**src/rtl/mc_ctrl_pkg.sv**
```systemverilog
// rtl/mc_ctrl_pkg.sv - shared encodings for the multicycle control unit
package mc_ctrl_pkg;

  localparam logic [2:0] S_INIT   = 3'd0;
  localparam logic [2:0] S_FETCH  = 3'd1;
  localparam logic [2:0] S_DECODE = 3'd2;
  localparam logic [2:0] S_EXE    = 3'd3;
  localparam logic [2:0] S_MEM_RD = 3'd4;
  localparam logic [2:0] S_MEM_WR = 3'd5;
  localparam logic [2:0] S_WB_ALU = 3'd6;
  localparam logic [2:0] S_WB_MEM = 3'd7;

  localparam logic [5:0] OP_RTYPE = 6'b000000;
  localparam logic [5:0] OP_ORI   = 6'b001101;
  localparam logic [5:0] OP_LW    = 6'b100011;
  localparam logic [5:0] OP_SW    = 6'b101011;
  localparam logic [5:0] OP_BEQ   = 6'b000100;
  localparam logic [5:0] OP_LUI   = 6'b001111;
  localparam logic [5:0] OP_J     = 6'b000010;
  localparam logic [5:0] OP_JAL   = 6'b000011;

  localparam logic [5:0] FN_ADDU  = 6'b100001;
  localparam logic [5:0] FN_SUBU  = 6'b100011;

  localparam logic [1:0] EXT_ZERO = 2'b00;
  localparam logic [1:0] EXT_SIGN = 2'b01;
  localparam logic [1:0] EXT_LUI  = 2'b10;

  localparam logic [2:0] ALU_ADD  = 3'b000;
  localparam logic [2:0] ALU_SUB  = 3'b001;
  localparam logic [2:0] ALU_OR   = 3'b010;

  localparam logic [1:0] RD_RT    = 2'b00;
  localparam logic [1:0] RD_RD    = 2'b01;
  localparam logic [1:0] RD_RA    = 2'b10;

  localparam logic [1:0] WB_ALU   = 2'b00;
  localparam logic [1:0] WB_MEM   = 2'b01;
  localparam logic [1:0] WB_PC    = 2'b10;

  localparam logic [1:0] NPC_PLUS4  = 2'b00;
  localparam logic [1:0] NPC_BRANCH = 2'b01;
  localparam logic [1:0] NPC_JUMP   = 2'b10;

  typedef enum logic [3:0] {
    C_R_ALU, C_ORI, C_LUI, C_LOAD, C_STORE, C_BRANCH, C_JUMP, C_JAL, C_ILLEGAL
  } instr_class_e;

  typedef struct packed {
    instr_class_e cls;
    logic [1:0]   ext_op;
    logic         alu_src;
    logic [2:0]   alu_ctr;
    logic [1:0]   reg_dst;
  } dec_t;

endpackage

```
**src/rtl/mc_ctrl_decode.sv**
```systemverilog
// rtl/mc_ctrl_decode.sv - combinational op/funct decoder to instruction class and selects
module mc_ctrl_decode
  import mc_ctrl_pkg::*;
(
  input  logic [5:0] op_i,
  input  logic [5:0] funct_i,
  output dec_t       dec_o
);

  always_comb begin
    dec_o.cls     = C_ILLEGAL;
    dec_o.ext_op  = EXT_ZERO;
    dec_o.alu_src = 1'b0;
    dec_o.alu_ctr = ALU_ADD;
    dec_o.reg_dst = RD_RT;
    case (op_i)
      OP_RTYPE: begin
        if (funct_i == FN_ADDU || funct_i == FN_SUBU) begin
          dec_o.cls     = C_R_ALU;
          dec_o.reg_dst = RD_RD;
          dec_o.alu_ctr = (funct_i == FN_SUBU) ? ALU_SUB : ALU_ADD;
        end
      end
      OP_ORI: begin
        dec_o.cls     = C_ORI;
        dec_o.alu_src = 1'b1;
        dec_o.alu_ctr = ALU_OR;
      end
      OP_LUI: begin
        dec_o.cls     = C_LUI;
        dec_o.ext_op  = EXT_LUI;
        dec_o.alu_src = 1'b1;
      end
      OP_LW, OP_SW: begin
        dec_o.cls     = (op_i == OP_LW) ? C_LOAD : C_STORE;
        dec_o.ext_op  = EXT_SIGN;
        dec_o.alu_src = 1'b1;
      end
      OP_BEQ: begin
        dec_o.cls     = C_BRANCH;
        dec_o.ext_op  = EXT_SIGN;
        dec_o.alu_ctr = ALU_SUB;
      end
      OP_J:    dec_o.cls = C_JUMP;
      OP_JAL: begin
        dec_o.cls     = C_JAL;
        dec_o.reg_dst = RD_RA;
      end
      default: dec_o.cls = C_ILLEGAL;
    endcase
  end

endmodule

```
**src/rtl/mc_ctrl_fsm.sv**
```systemverilog
// rtl/mc_ctrl_fsm.sv - multicycle control FSM: state register, sequencing and strobe gating
module mc_ctrl_fsm
  import mc_ctrl_pkg::*;
(
  input  logic       clk,
  input  logic       rst_n,
  input  logic [5:0] op,
  input  logic [5:0] funct,
  input  logic       zero,
  output logic       pc_wr,
  output logic       ir_wr,
  output logic       reg_wr,
  output logic       mem_wr,
  output logic [1:0] ext_op,
  output logic       alu_src,
  output logic [2:0] alu_ctr,
  output logic [1:0] reg_dst,
  output logic [1:0] wb_sel,
  output logic [1:0] npc_op,
  output logic       illegal
);

  logic [2:0] state_q, state_d;
  dec_t       dec;

  mc_ctrl_decode u_decode (
    .op_i    (op),
    .funct_i (funct),
    .dec_o   (dec)
  );

  always_ff @(posedge clk or negedge rst_n) begin
    if (!rst_n) state_q <= S_INIT;
    else        state_q <= state_d;
  end

  always_comb begin
    state_d = state_q;
    pc_wr   = 1'b0;
    ir_wr   = 1'b0;
    reg_wr  = 1'b0;
    mem_wr  = 1'b0;
    ext_op  = EXT_ZERO;
    alu_src = 1'b0;
    alu_ctr = ALU_ADD;
    reg_dst = RD_RT;
    wb_sel  = WB_ALU;
    npc_op  = NPC_PLUS4;
    illegal = 1'b0;

    // IR is stable from DECODE onward, so the decoded selects are simply held.
    if (state_q != S_INIT && state_q != S_FETCH) begin
      ext_op  = dec.ext_op;
      alu_src = dec.alu_src;
      alu_ctr = dec.alu_ctr;
      reg_dst = dec.reg_dst;
    end

    case (state_q)
      S_FETCH: begin
        ir_wr   = 1'b1;
        pc_wr   = 1'b1;
        state_d = S_DECODE;
      end
      S_DECODE: begin
        case (dec.cls)
          C_JUMP: begin
            pc_wr   = 1'b1;
            npc_op  = NPC_JUMP;
            state_d = S_FETCH;
          end
          C_JAL: begin
            pc_wr   = 1'b1;
            npc_op  = NPC_JUMP;
            reg_wr  = 1'b1;
            wb_sel  = WB_PC;
            state_d = S_FETCH;
          end
          C_ILLEGAL: begin
            illegal = 1'b1;
            state_d = S_FETCH;
          end
          default: state_d = S_EXE;
        endcase
      end
      S_EXE: begin
        case (dec.cls)
          C_R_ALU, C_ORI, C_LUI: state_d = S_WB_ALU;
          C_LOAD:                state_d = S_MEM_RD;
          C_STORE:               state_d = S_MEM_WR;
          C_BRANCH: begin
            pc_wr   = zero;
            npc_op  = NPC_BRANCH;
            state_d = S_FETCH;
          end
          default:               state_d = S_FETCH;
        endcase
      end
      S_MEM_RD: state_d = S_WB_MEM;
      S_MEM_WR: begin
        mem_wr  = 1'b1;
        state_d = S_FETCH;
      end
      S_WB_ALU: begin
        reg_wr  = 1'b1;
        state_d = S_FETCH;
      end
      S_WB_MEM: begin
        reg_wr  = 1'b1;
        wb_sel  = WB_MEM;
        state_d = S_FETCH;
      end
      default: state_d = S_FETCH;
    endcase
  end

endmodule

```
**config.mk**
```make
export PLATFORM = ihp-sg13g2
export DESIGN_NAME = mc_ctrl_fsm
export DESIGN_NICKNAME = d
export VERILOG_FILES = /design/src/rtl/mc_ctrl_pkg.sv /design/src/rtl/mc_ctrl_decode.sv /design/src/rtl/mc_ctrl_fsm.sv
export SDC_FILE = /design/constraint.sdc
export NUM_CORES = 1
export LEC_CHECK = 0
export BUFFER_PORTS_ARGS = -buffer_cell sg13g2_buf_2
export CAP_MARGIN = 40
export CORE_AREA = 20 20 83 86
export CTS_CLUSTER_DIAMETER = 50
export CTS_CLUSTER_SIZE = 7
export DETAILED_ROUTE_END_ITERATION = 12
export DIE_AREA = 0 0 103 106
export GPL_ROUTABILITY_DRIVEN = 1
export GPL_TIMING_DRIVEN = 0
export SLEW_MARGIN = 10
export SYNTH_ARGS = -nofsm -noshare
export SYNTH_HDL_FRONTEND = slang
export SYNTH_HIERARCHICAL = 1
export SYNTH_SLANG_ARGS = --single-unit
```
**constraint.sdc**
```tcl
create_clock -name clk -period 1.3 [get_ports clk]
set_clock_uncertainty 0.2 [all_clocks]
set_input_delay 0 -clock clk [delete_from_list [all_inputs] [get_ports clk]]
set_output_delay 0 -clock clk [all_outputs]
set_load 0.01 [all_outputs]
```
==> results of run 1 <==
==> logic make-up (layout without fill, tap and decap cells) <==
family / count (synthesis) / in the layout / synth area share
and+or+nand+nor: 57 / 57 / 0.592
AOI/OAI and AO/OA: 15 / 15 / 0.169
buffers and inverters: 9 / 57 / 0.0752
DFF: 3 / 3 / 0.156
other: 1 / 1 / 0.00771
==> where the power goes <==
group / total [mW] / switching, mW / internal, mW
registers: 0.184 / 0.0211 / 0.163
clock network: 0.0778 / 0.0304 / 0.0473
logic: 0.293 / 0.153 / 0.140
total: 0.554 / 0.204 / 0.350
==> metrics by stage <==
| stage | setup WS [ns] | instance area (um2) |
|---|---|---|
| finish | 0.0388 | 1480 |
| global route | -0.0414 | 1480 |
| CTS | 0.00461 | 1360 |
| detailed placement | -0.166 | 1240 |
| global placement | -0.134 | 1210 |
| floorplan | 0.0930 | 942 |
==> final cells by class <==
type | count | area, um2 | area share
Multi-Input combinational cell | 72 | 773 | 0.521
Sequential cell | 3 | 147 | 0.0991
Buffer | 3 | 38.1 | 0.0257
Inverter | 6 | 32.7 | 0.0220
Timing Repair Buffer | 44 | 452 | 0.305
Tie cell | 1 | 7.26 | 0.00490
Clock inverter | 1 | 5.44 | 0.00367
Clock buffer | 3 | 27.2 | 0.0184
==> how the worst max path moves through the flow <==
stage / cells after the start / to / slack, ns / startpoint
global placement: 10 / reg_wr / -0.13 / op[0]
floorplan: 8 / reg_wr / 0.09 / op[0]
finish: 10 / reg_wr / 0.04 / op[3]
CTS: 10 / reg_wr / 0.005 / op[2]
detailed placement: 10 / reg_wr / -0.17 / op[0]
global route: 10 / reg_wr / -0.04 / funct[0]
==> critical path: stages <==
cell and delay [ns]:
buf_2 0.09, and2_2 0.14, a21oi_1 0.07, or3_1 0.14
a21oi_2 0.08, nand3b_1 0.14, nor3_2 0.11, and2_1 0.13
a21o_1 0.08, buf_2 0.08
==> synthesized netlist by cell type (all sizes together) <==
cell type	n
nor2	12
nor2b	12
nand2	7
inv	6
nor3	6
a21oi	5
and2	4
a22oi	3
and4	3
buf	3
dfrbpq	3
nand2b	3
nand3b	3
o21ai	3
a21o	2
a221oi	2
nand3	2
nor4	2
and3	1
nand4	1
or3	1
tielo	1
==> cells in the final DEF, fill, tap and decap left out, types with 5 or more instances in the layout <==
cell,instances
buf_1,11
buf_2,33
inv_1,7
nand2_1,6
nor2_1,9
nor2b_1,9
nor3_2,5
==> timing repair <==
action / CTS / global route
pin swaps: 4 / 9
setup buffers: 5 / 5
hold buffers: 1 / 0
setup endpoints to repair: 4 / 13
hold endpoints to repair: 3 / 0
gates resized for setup: 7 / 16
==> per-layer routing <==
| layer | up-vias | routed length, um | share of wire | GRT usage |
|---|---|---|---|---|
| Metal1 | 391 | - | - | - |
| Metal2 | 341 | 1790 | 0.59 | 0.107 |
| Metal3 | 15 | 1190 | 0.39 | 0.0497 |
| Metal4 | 0 | 53 | 0.018 | 0 |
| Metal5 | - | 0 | 0 | 0 |
==> impl_metrics.json, run 1 <==
{
  "dp.cells": 118,
  "synth_top_area_frac": 0.156,
  "min_path_cells": 4,
  "numCtsBuffers": 3,
  "nets": 149,
  "critPathKind": "primary input to primary output",
  "drt-pass1-iter-count": 4,
  "synth_nets": 100,
  "synth_area_um2": 942,
  "worst_hold_path_type": "primary input to primary output",
  "maxCapViolCount": 0,
  "diodes": 0,
  "grt_max_degree": 9,
  "nFillCells": 264,
  "finalSetupViolations": 0,
  "cp.arrival_ns": 1.06,
  "r2r_end": "state_q[1]",
  "ant_nets": 0,
  "fin_tns_setup_ns": 0,
  "postRouteWirelength_um": 3030,
  "core-area_um2": 3770,
  "rows": 16,
  "regMostFlops": "state_q",
  "grt_pass1_vias": 710,
  "port-buffer-count": 30,
  "hold_path_end": "pc_wr",
  "grt_overflow_total": 0,
  "r2r-start": "state_q[0]",
  "r2r_slack_ns": 0.18,
  "dp_hpwl_um": 2330,
  "drv_slew": 0,
  "whs_ns": 0.0190,
  "groute.usage.overall": 0.0369,
  "synth_top_cells_by_area": "dfrbpq_1 (16%), nor2b_1 (12%), nor2_1 (8.5%)",
  "yosys.area.top_type": "dfrbpq_1",
  "status": "complete, no violations",
  "period_needed_ns": 1.26,
  "h-tree-depth": 1,
  "largest_reg_flops": 3,
  "worstMarginPinSlew_ns": 0.194,
  "rsz0062_at_grt": "true",
  "p_total_uw": 554,
  "p_per_area_nw_per_um2": 374,
  "critPathCaptureType": "primary output",
  "syn_to_final_growth_pct": 57.4,
  "reg2reg_depth": 6,
  "tapCellCount": 0,
  "grt_first_pass_wirelength_um": 4490,
  "clock_latency_ns": 0.14,
  "cts_num_sinks": 3,
  "drc": 0,
  "finalNonFillerCells": 133,
  "drv_fanout": 0,
  "min_from": "zero",
  "avgSynthCellArea_um2": 11.1,
  "start_kind": "primary input",
  "synthCells": 85,
  "drt_iter0_drc": 52,
  "die_w_um": 103,
  "place.gp.congestion": 0.528,
  "grt_antenna_before_repair": 0,
  "ir_drop_mv": 1.03,
  "clockBufferDepth": 2,
  "ys_ff_latch": 3,
  "timing.fmax_mhz": 793,
  "drive_above_1_share": 0.414,
  "dr_total_vias": 747,
  "max_slew_margin": 0.923,
  "required_ns": 1.10,
  "die_area_um2": 10900,
  "timing.final.crit_share": 0.970,
  "start_util": 0.250,
  "yosys_warnings": 4,
  "p_leak_nw": 149,
  "wl_per_cell_um": 22.8,
  "crit_fanout": 5,
  "hold_violations": 0,
  "reg.largest.list": "state_q (3)",
  "synth_cell_types": 27,
  "avgViaCountPerCell": 5.62,
  "post-route-util": 0.393,
  "yosysSeqAreaShare": 0.156,
  "root_buffer": "buf_2",
  "ios": 32,
  "cts_tree": "built",
  "fp.dieH_um": 106
}
(Power assumes the default switching activity.)
==> inputs of run 2 (changes only) <==
==> constraint.sdc (replaced) <==
create_clock -name clk -period 1.3 [get_ports clk]
set_clock_uncertainty 0.2 [all_clocks]
set_input_delay 0.195 -clock clk [delete_from_list [all_inputs] [get_ports clk]]
set_output_delay 0.195 -clock clk [all_outputs]
set_load 0.01 [all_outputs]
==> impl_metrics.json, run 2 (same netlist as run 1, synthesis figures left out) <==
{
  "r2r_slack_ns": 0.07,
  "largest_reg_flops": 3,
  "grt_max_degree": 9,
  "rsz0062_at_grt": "true",
  "diodes": 0,
  "finalSetupViolations": 11,
  "tapCellCount": 0,
  "drt-pass1-iter-count": 4,
  "required_ns": 0.90,
  "wl_per_cell_um": 24.7,
  "max_slew_margin": 0.926,
  "rows": 16,
  "multiInputGateArea_um2": 816,
  "whs_ns": 0.0386,
  "core-area_um2": 3770,
  "fin_tns_setup_ns": -2.46,
  "drv_slew": 0,
  "ios": 32,
  "h-tree-depth": 1,
  "root_buffer": "buf_2",
  "p_leak_nw": 133,
  "nFillCells": 234,
  "clockBufferDepth": 2,
  "regMostFlops": "state_q",
  "wl_metal3_um": 1370,
  "drive_above_1_share": 0.474,
  "grt_antenna_before_repair": 0,
  "r2r_end": "state_q[1]",
  "metal4_length_um": 350,
  "dr_total_vias": 901,
  "cp.arrival_ns": 1.27,
  "timing.final.crit_share": 1.28,
  "final_area_um2": 1880,
  "die_w_um": 103,
  "reg.largest.list": "state_q (3)",
  "syn_to_final_growth_pct": 99.6,
  "drc": 0,
  "start_kind": "primary input",
  "place.gp.congestion": 0.554,
  "start_util": 0.250,
  "avgViaCountPerCell": 5.78,
  "worstMarginPinSlew_ns": 0.184,
  "clock_latency_ns": 0.14,
  "grt_first_pass_wirelength_um": 5280,
  "placed_area_um2": 1250,
  "dp_hpwl_um": 2380,
  "timing.final.ws_setup_ns": -0.366,
  "seq_area_um2": 151,
  "fp.dieH_um": 106,
  "cts_num_sinks": 3,
  "drv_fanout": 0,
  "ant_nets": 0,
  "wl_metal2_um": 2130,
  "path_clk_slew_ns": 0.03,
  "groute.usage.overall": 0.0442,
  "postRouteWirelength_um": 3850,
  "maxCapViolCount": 0,
  "timing.fmax_mhz": 600,
  "die_area_um2": 10900,
  "crit_fanout": 6,
  "critPathKind": "primary input to primary output",
  "r2r-start": "state_q[0]",
  "hold_buffers": 0,
  "grt_pass1_vias": 826,
  "ir_drop_mv": 1.02,
  "post-route-util": 0.498,
  "drt_iter0_drc": 165,
  "status": "complete, but fails checks",
  "p_per_area_nw_per_um2": 333,
  "violations": "negative setup slack",
  "layout_common_cells": "buf_2 (34), buf_1 (29), nor2_1 (9)",
  "reg2reg_depth": 7,
  "hold_violations": 0,
  "cts_tree": "built",
  "numCtsBuffers": 3,
  "p_total_uw": 626,
  "grt_overflow_total": 0,
  "port-buffer-count": 30,
  "worst_hold_path_type": "primary input to async pin",
  "critPathCaptureType": "primary output",
  "nets": 172,
  "period_needed_ns": 1.67,
  "layout_commonest_cell": "buf_2"
}
[run 2: cell count changes in the layout (fill, tap and decap cells not counted), sizes merged]
cell         previous run  this run
buf                    49        73
dlygate4sd3             1         0
[run 2: worst max-delay path: stages]
cell      delay, ns
buf_16         0.06
nor3_2         0.09
nand4_1        0.11
buf_2          0.11
a21oi_2        0.07
nor3_2         0.05
nand3b_1       0.17
nor3_2         0.12
buf_2          0.11
a221oi_1       0.05
inv_1          0.05
buf_2          0.08
[run 2: repair_timing]
| action | 4_1_cts | 5_1_grt |
|---|---|---|
| pin swaps | 13 | 16 |
| setup endpoints to repair | 16 | 16 |
| resized for setup | 23 | 28 |
| setup buffers | 28 | 15 |
[run 2: metal layers]
layer | share of wire | track usage | vias to the layer above
Metal1 | - | - | 439
Metal2 | 0.55 | 0.126 | 405
Metal3 | 0.35 | 0.0579 | 55
Metal4 | 0.091 | 0.00368 | 2
Metal5 | 0 | 0 | -
[run 2: layout make-up]
cell class,count,share of cell area
Timing Repair Buffer,67,0.424
Clock buffer,3,0.0145
Sequential cell,3,0.0801
Buffer,3,0.0212
Multi-Input combinational cell,72,0.434
Clock inverter,1,0.00290
Tie cell,1,0.00386
Inverter,6,0.0193
[run 2: worst max-delay path by stage]
stage / cells after the start / end / from
3_5_place_dp: 10 / reg_wr / op[1]
6_report: 12 / pc_wr / op[1]
3_3_place_gp: 10 / reg_wr / op[1]
5_1_grt: 12 / pc_wr / op[1]
4_1_cts: 10 / reg_wr / op[0]
2_1_floorplan: 8 / reg_wr / op[0]
[run 2: stage by stage]
stage	cells	worst slack, ns
floorplan	85	-0.217
global placement	115	-0.490
detailed placement	118	-0.508
CTS	146	-0.333
global route	156	-0.449
finish	156	-0.366
[run 2: where the power goes]
part           total [mW]  switching (mW)  internal [mW]
Combinational       0.358           0.168          0.190
Sequential          0.190          0.0235          0.166
Clock              0.0782          0.0308         0.0473
==> inputs of run 3 (changes only) <==
--- a/config.mk
+++ b/config.mk
@@ -5,13 +5,13 @@
 export SDC_FILE = /design/constraint.sdc
 export NUM_CORES = 1
 export LEC_CHECK = 0
-export BUFFER_PORTS_ARGS = -buffer_cell sg13g2_buf_2
 export CAP_MARGIN = 40
 export CORE_AREA = 20 20 83 86
 export CTS_CLUSTER_DIAMETER = 50
 export CTS_CLUSTER_SIZE = 7
 export DETAILED_ROUTE_END_ITERATION = 12
 export DIE_AREA = 0 0 103 106
+export DONT_BUFFER_PORTS = 1
 export GPL_ROUTABILITY_DRIVEN = 1
 export GPL_TIMING_DRIVEN = 0
 export SLEW_MARGIN = 10
==> impl_metrics.json, run 3 (same netlist as run 1, synthesis figures left out) <==
{
  "status": "complete, but fails checks",
  "violations": "negative setup slack",
  "avgViaCountPerCell": 6.36,
  "cp.arrival_ns": 1.23,
  "dp.cells": 88,
  "clock_latency_ns": 0.14,
  "cts_tree": "built",
  "p_per_area_nw_per_um2": 422,
  "critPathKind": "primary input to primary output",
  "post-route-util": 0.325,
  "rsz0062_at_grt": "true",
  "grt_overflow_total": 0,
  "timing.fmax_mhz": 615,
  "die_area_um2": 10900,
  "crit_family": "simple AND/OR/NAND/NOR gates",
  "timing.final.ws_setup_ns": -0.327,
  "grt_first_pass_wirelength_um": 4250,
  "port-buffer-count": 0,
  "drc": 0,
  "max_slew_margin": 0.910,
  "period_needed_ns": 1.63,
  "dr_total_vias": 681,
  "drt_iter0_drc": 47,
  "drv_slew": 0,
  "regMostFlops": "state_q",
  "fin_tns_setup_ns": -0.988,
  "place.gp.congestion": 0.565,
  "drive_above_1_share": 0.290,
  "clockBufferDepth": 2,
  "grt_antenna_before_repair": 0,
  "wl_per_cell_um": 27.4,
  "grt_max_degree": 9,
  "ios": 32,
  "worst_hold_path_type": "primary input to flop",
  "p_leak_nw": 160,
  "placed_area_um2": 978,
  "numCtsBuffers": 3,
  "fp.dieH_um": 106,
  "groute.usage.overall": 0.0355,
  "h-tree-depth": 1,
  "reg.largest.list": "state_q (3)",
  "ir_drop_mv": 0.834,
  "root_buffer": "buf_2",
  "core-area_um2": 3770,
  "layout_commonest_cell": "buf_1",
  "final_area_um2": 1220,
  "syn_to_final_growth_pct": 30.1,
  "rows": 16,
  "start_util": 0.250,
  "largest_reg_flops": 3,
  "critPathMaxStageDelay_ns": 0.18,
  "finalSetupViolations": 6,
  "place_ws_ns": -0.486,
  "worstMarginPinSlew_ns": 0.226,
  "finalNonFillerCells": 107,
  "crit_fanout": 5,
  "required_ns": 0.90,
  "drt-pass1-iter-count": 4,
  "grt_pass1_vias": 630,
  "start_kind": "primary input",
  "tapCellCount": 0,
  "cts_num_sinks": 3,
  "cp_slowest_cell": "nor3_2",
  "maxCapViolCount": 0,
  "ant_nets": 0,
  "p_total_uw": 517,
  "die_w_um": 103,
  "cp_common_cell": "nor3_2",
  "path_cells": "nor2_1 > nand2_2 > a21oi_1 > nor3_2 > nand3b_1 > nor3_2 > and2_2 > a21o_1",
  "drv_fanout": 0,
  "r2r_slack_ns": 0.14,
  "whs_ns": 0.143,
  "diodes": 0,
  "dp_hpwl_um": 2250,
  "critPathCaptureType": "primary output",
  "nFillCells": 271,
  "hold_violations": 0,
  "timing.final.crit_share": 1.25,
  "postRouteWirelength_um": 2940,
  "layout_common_cells": "buf_1 (14), nor2_1 (10), nor2b_1 (8)",
  "path_clk_slew_ns": 0.03,
  "nets": 123,
  "critPathBufInv": 0
}
## run 3: cell types whose count changed in the layout (fill, tap and decap cells not counted), sizes merged
| cell | before | now |
|---|---|---|
| buf | 73 | 23 |
| dlygate4sd3 | 0 | 1 |
## run 3: path summary, 6_finish.rpt
path / startpoint / to / cells after the start
setup / recovery: op[3] / reg_wr / 8
hold / removal: op[4] / state_q[2] / 4
setup reg to reg: state_q[0] / state_q[1] / 7
hold reg to reg: state_q[1] / state_q[0] / 2
max in group asynchronous: rst_n / state_q[1] / 1
min in group asynchronous: rst_n / state_q[2] / 1
## run 3: repair_timing
| action | 4_1_cts | 5_1_grt |
|---|---|---|
| gates resized for setup | 9 | 12 |
| pin swaps | 10 | 13 |
| endpoints found under the hold margin | 3 | 0 |
| hold buffers | 1 | 0 |
| endpoints found under the setup margin | 15 | 11 |
| setup buffers | 12 | 10 |
## run 3: power by group
part / switching [mW] / total, mW / internal (mW)
sequential: 0.0228 / 0.185 / 0.162
clock: 0.0299 / 0.0773 / 0.0473
combinational: 0.138 / 0.254 / 0.116
## run 3: worst register-to-register path, delay by kind of cell (launching register included)
| family | cells | stage delay (ns) |
|---|---|---|
| buffers and inverters | 3 | 0.35 |
| AND/OR/NAND/NOR | 3 | 0.24 |
| flip-flops | 1 | 0.19 |
| AO/OA/AOI/OAI | 1 | 0.06 |
## run 3: per-layer routing
metal   vias to the layer above  wire length, um  GRT usage
Metal3                       21             1240     0.0530
Metal1                      342                -          -
Metal5                        -                0          0
Metal2                      318             1580     0.0956
Metal4                        0              119          0
## run 3: area by class of cell
type	count	area [um2]	area share
Buffer	3	39.9	0.0326
Clock buffer	3	27.2	0.0222
Clock inverter	1	5.44	0.00444
Inverter	6	32.7	0.0267
Multi-Input combinational cell	72	798	0.652
Sequential cell	3	147	0.120
Tie cell	1	7.26	0.00593
Timing Repair Buffer	18	167	0.136
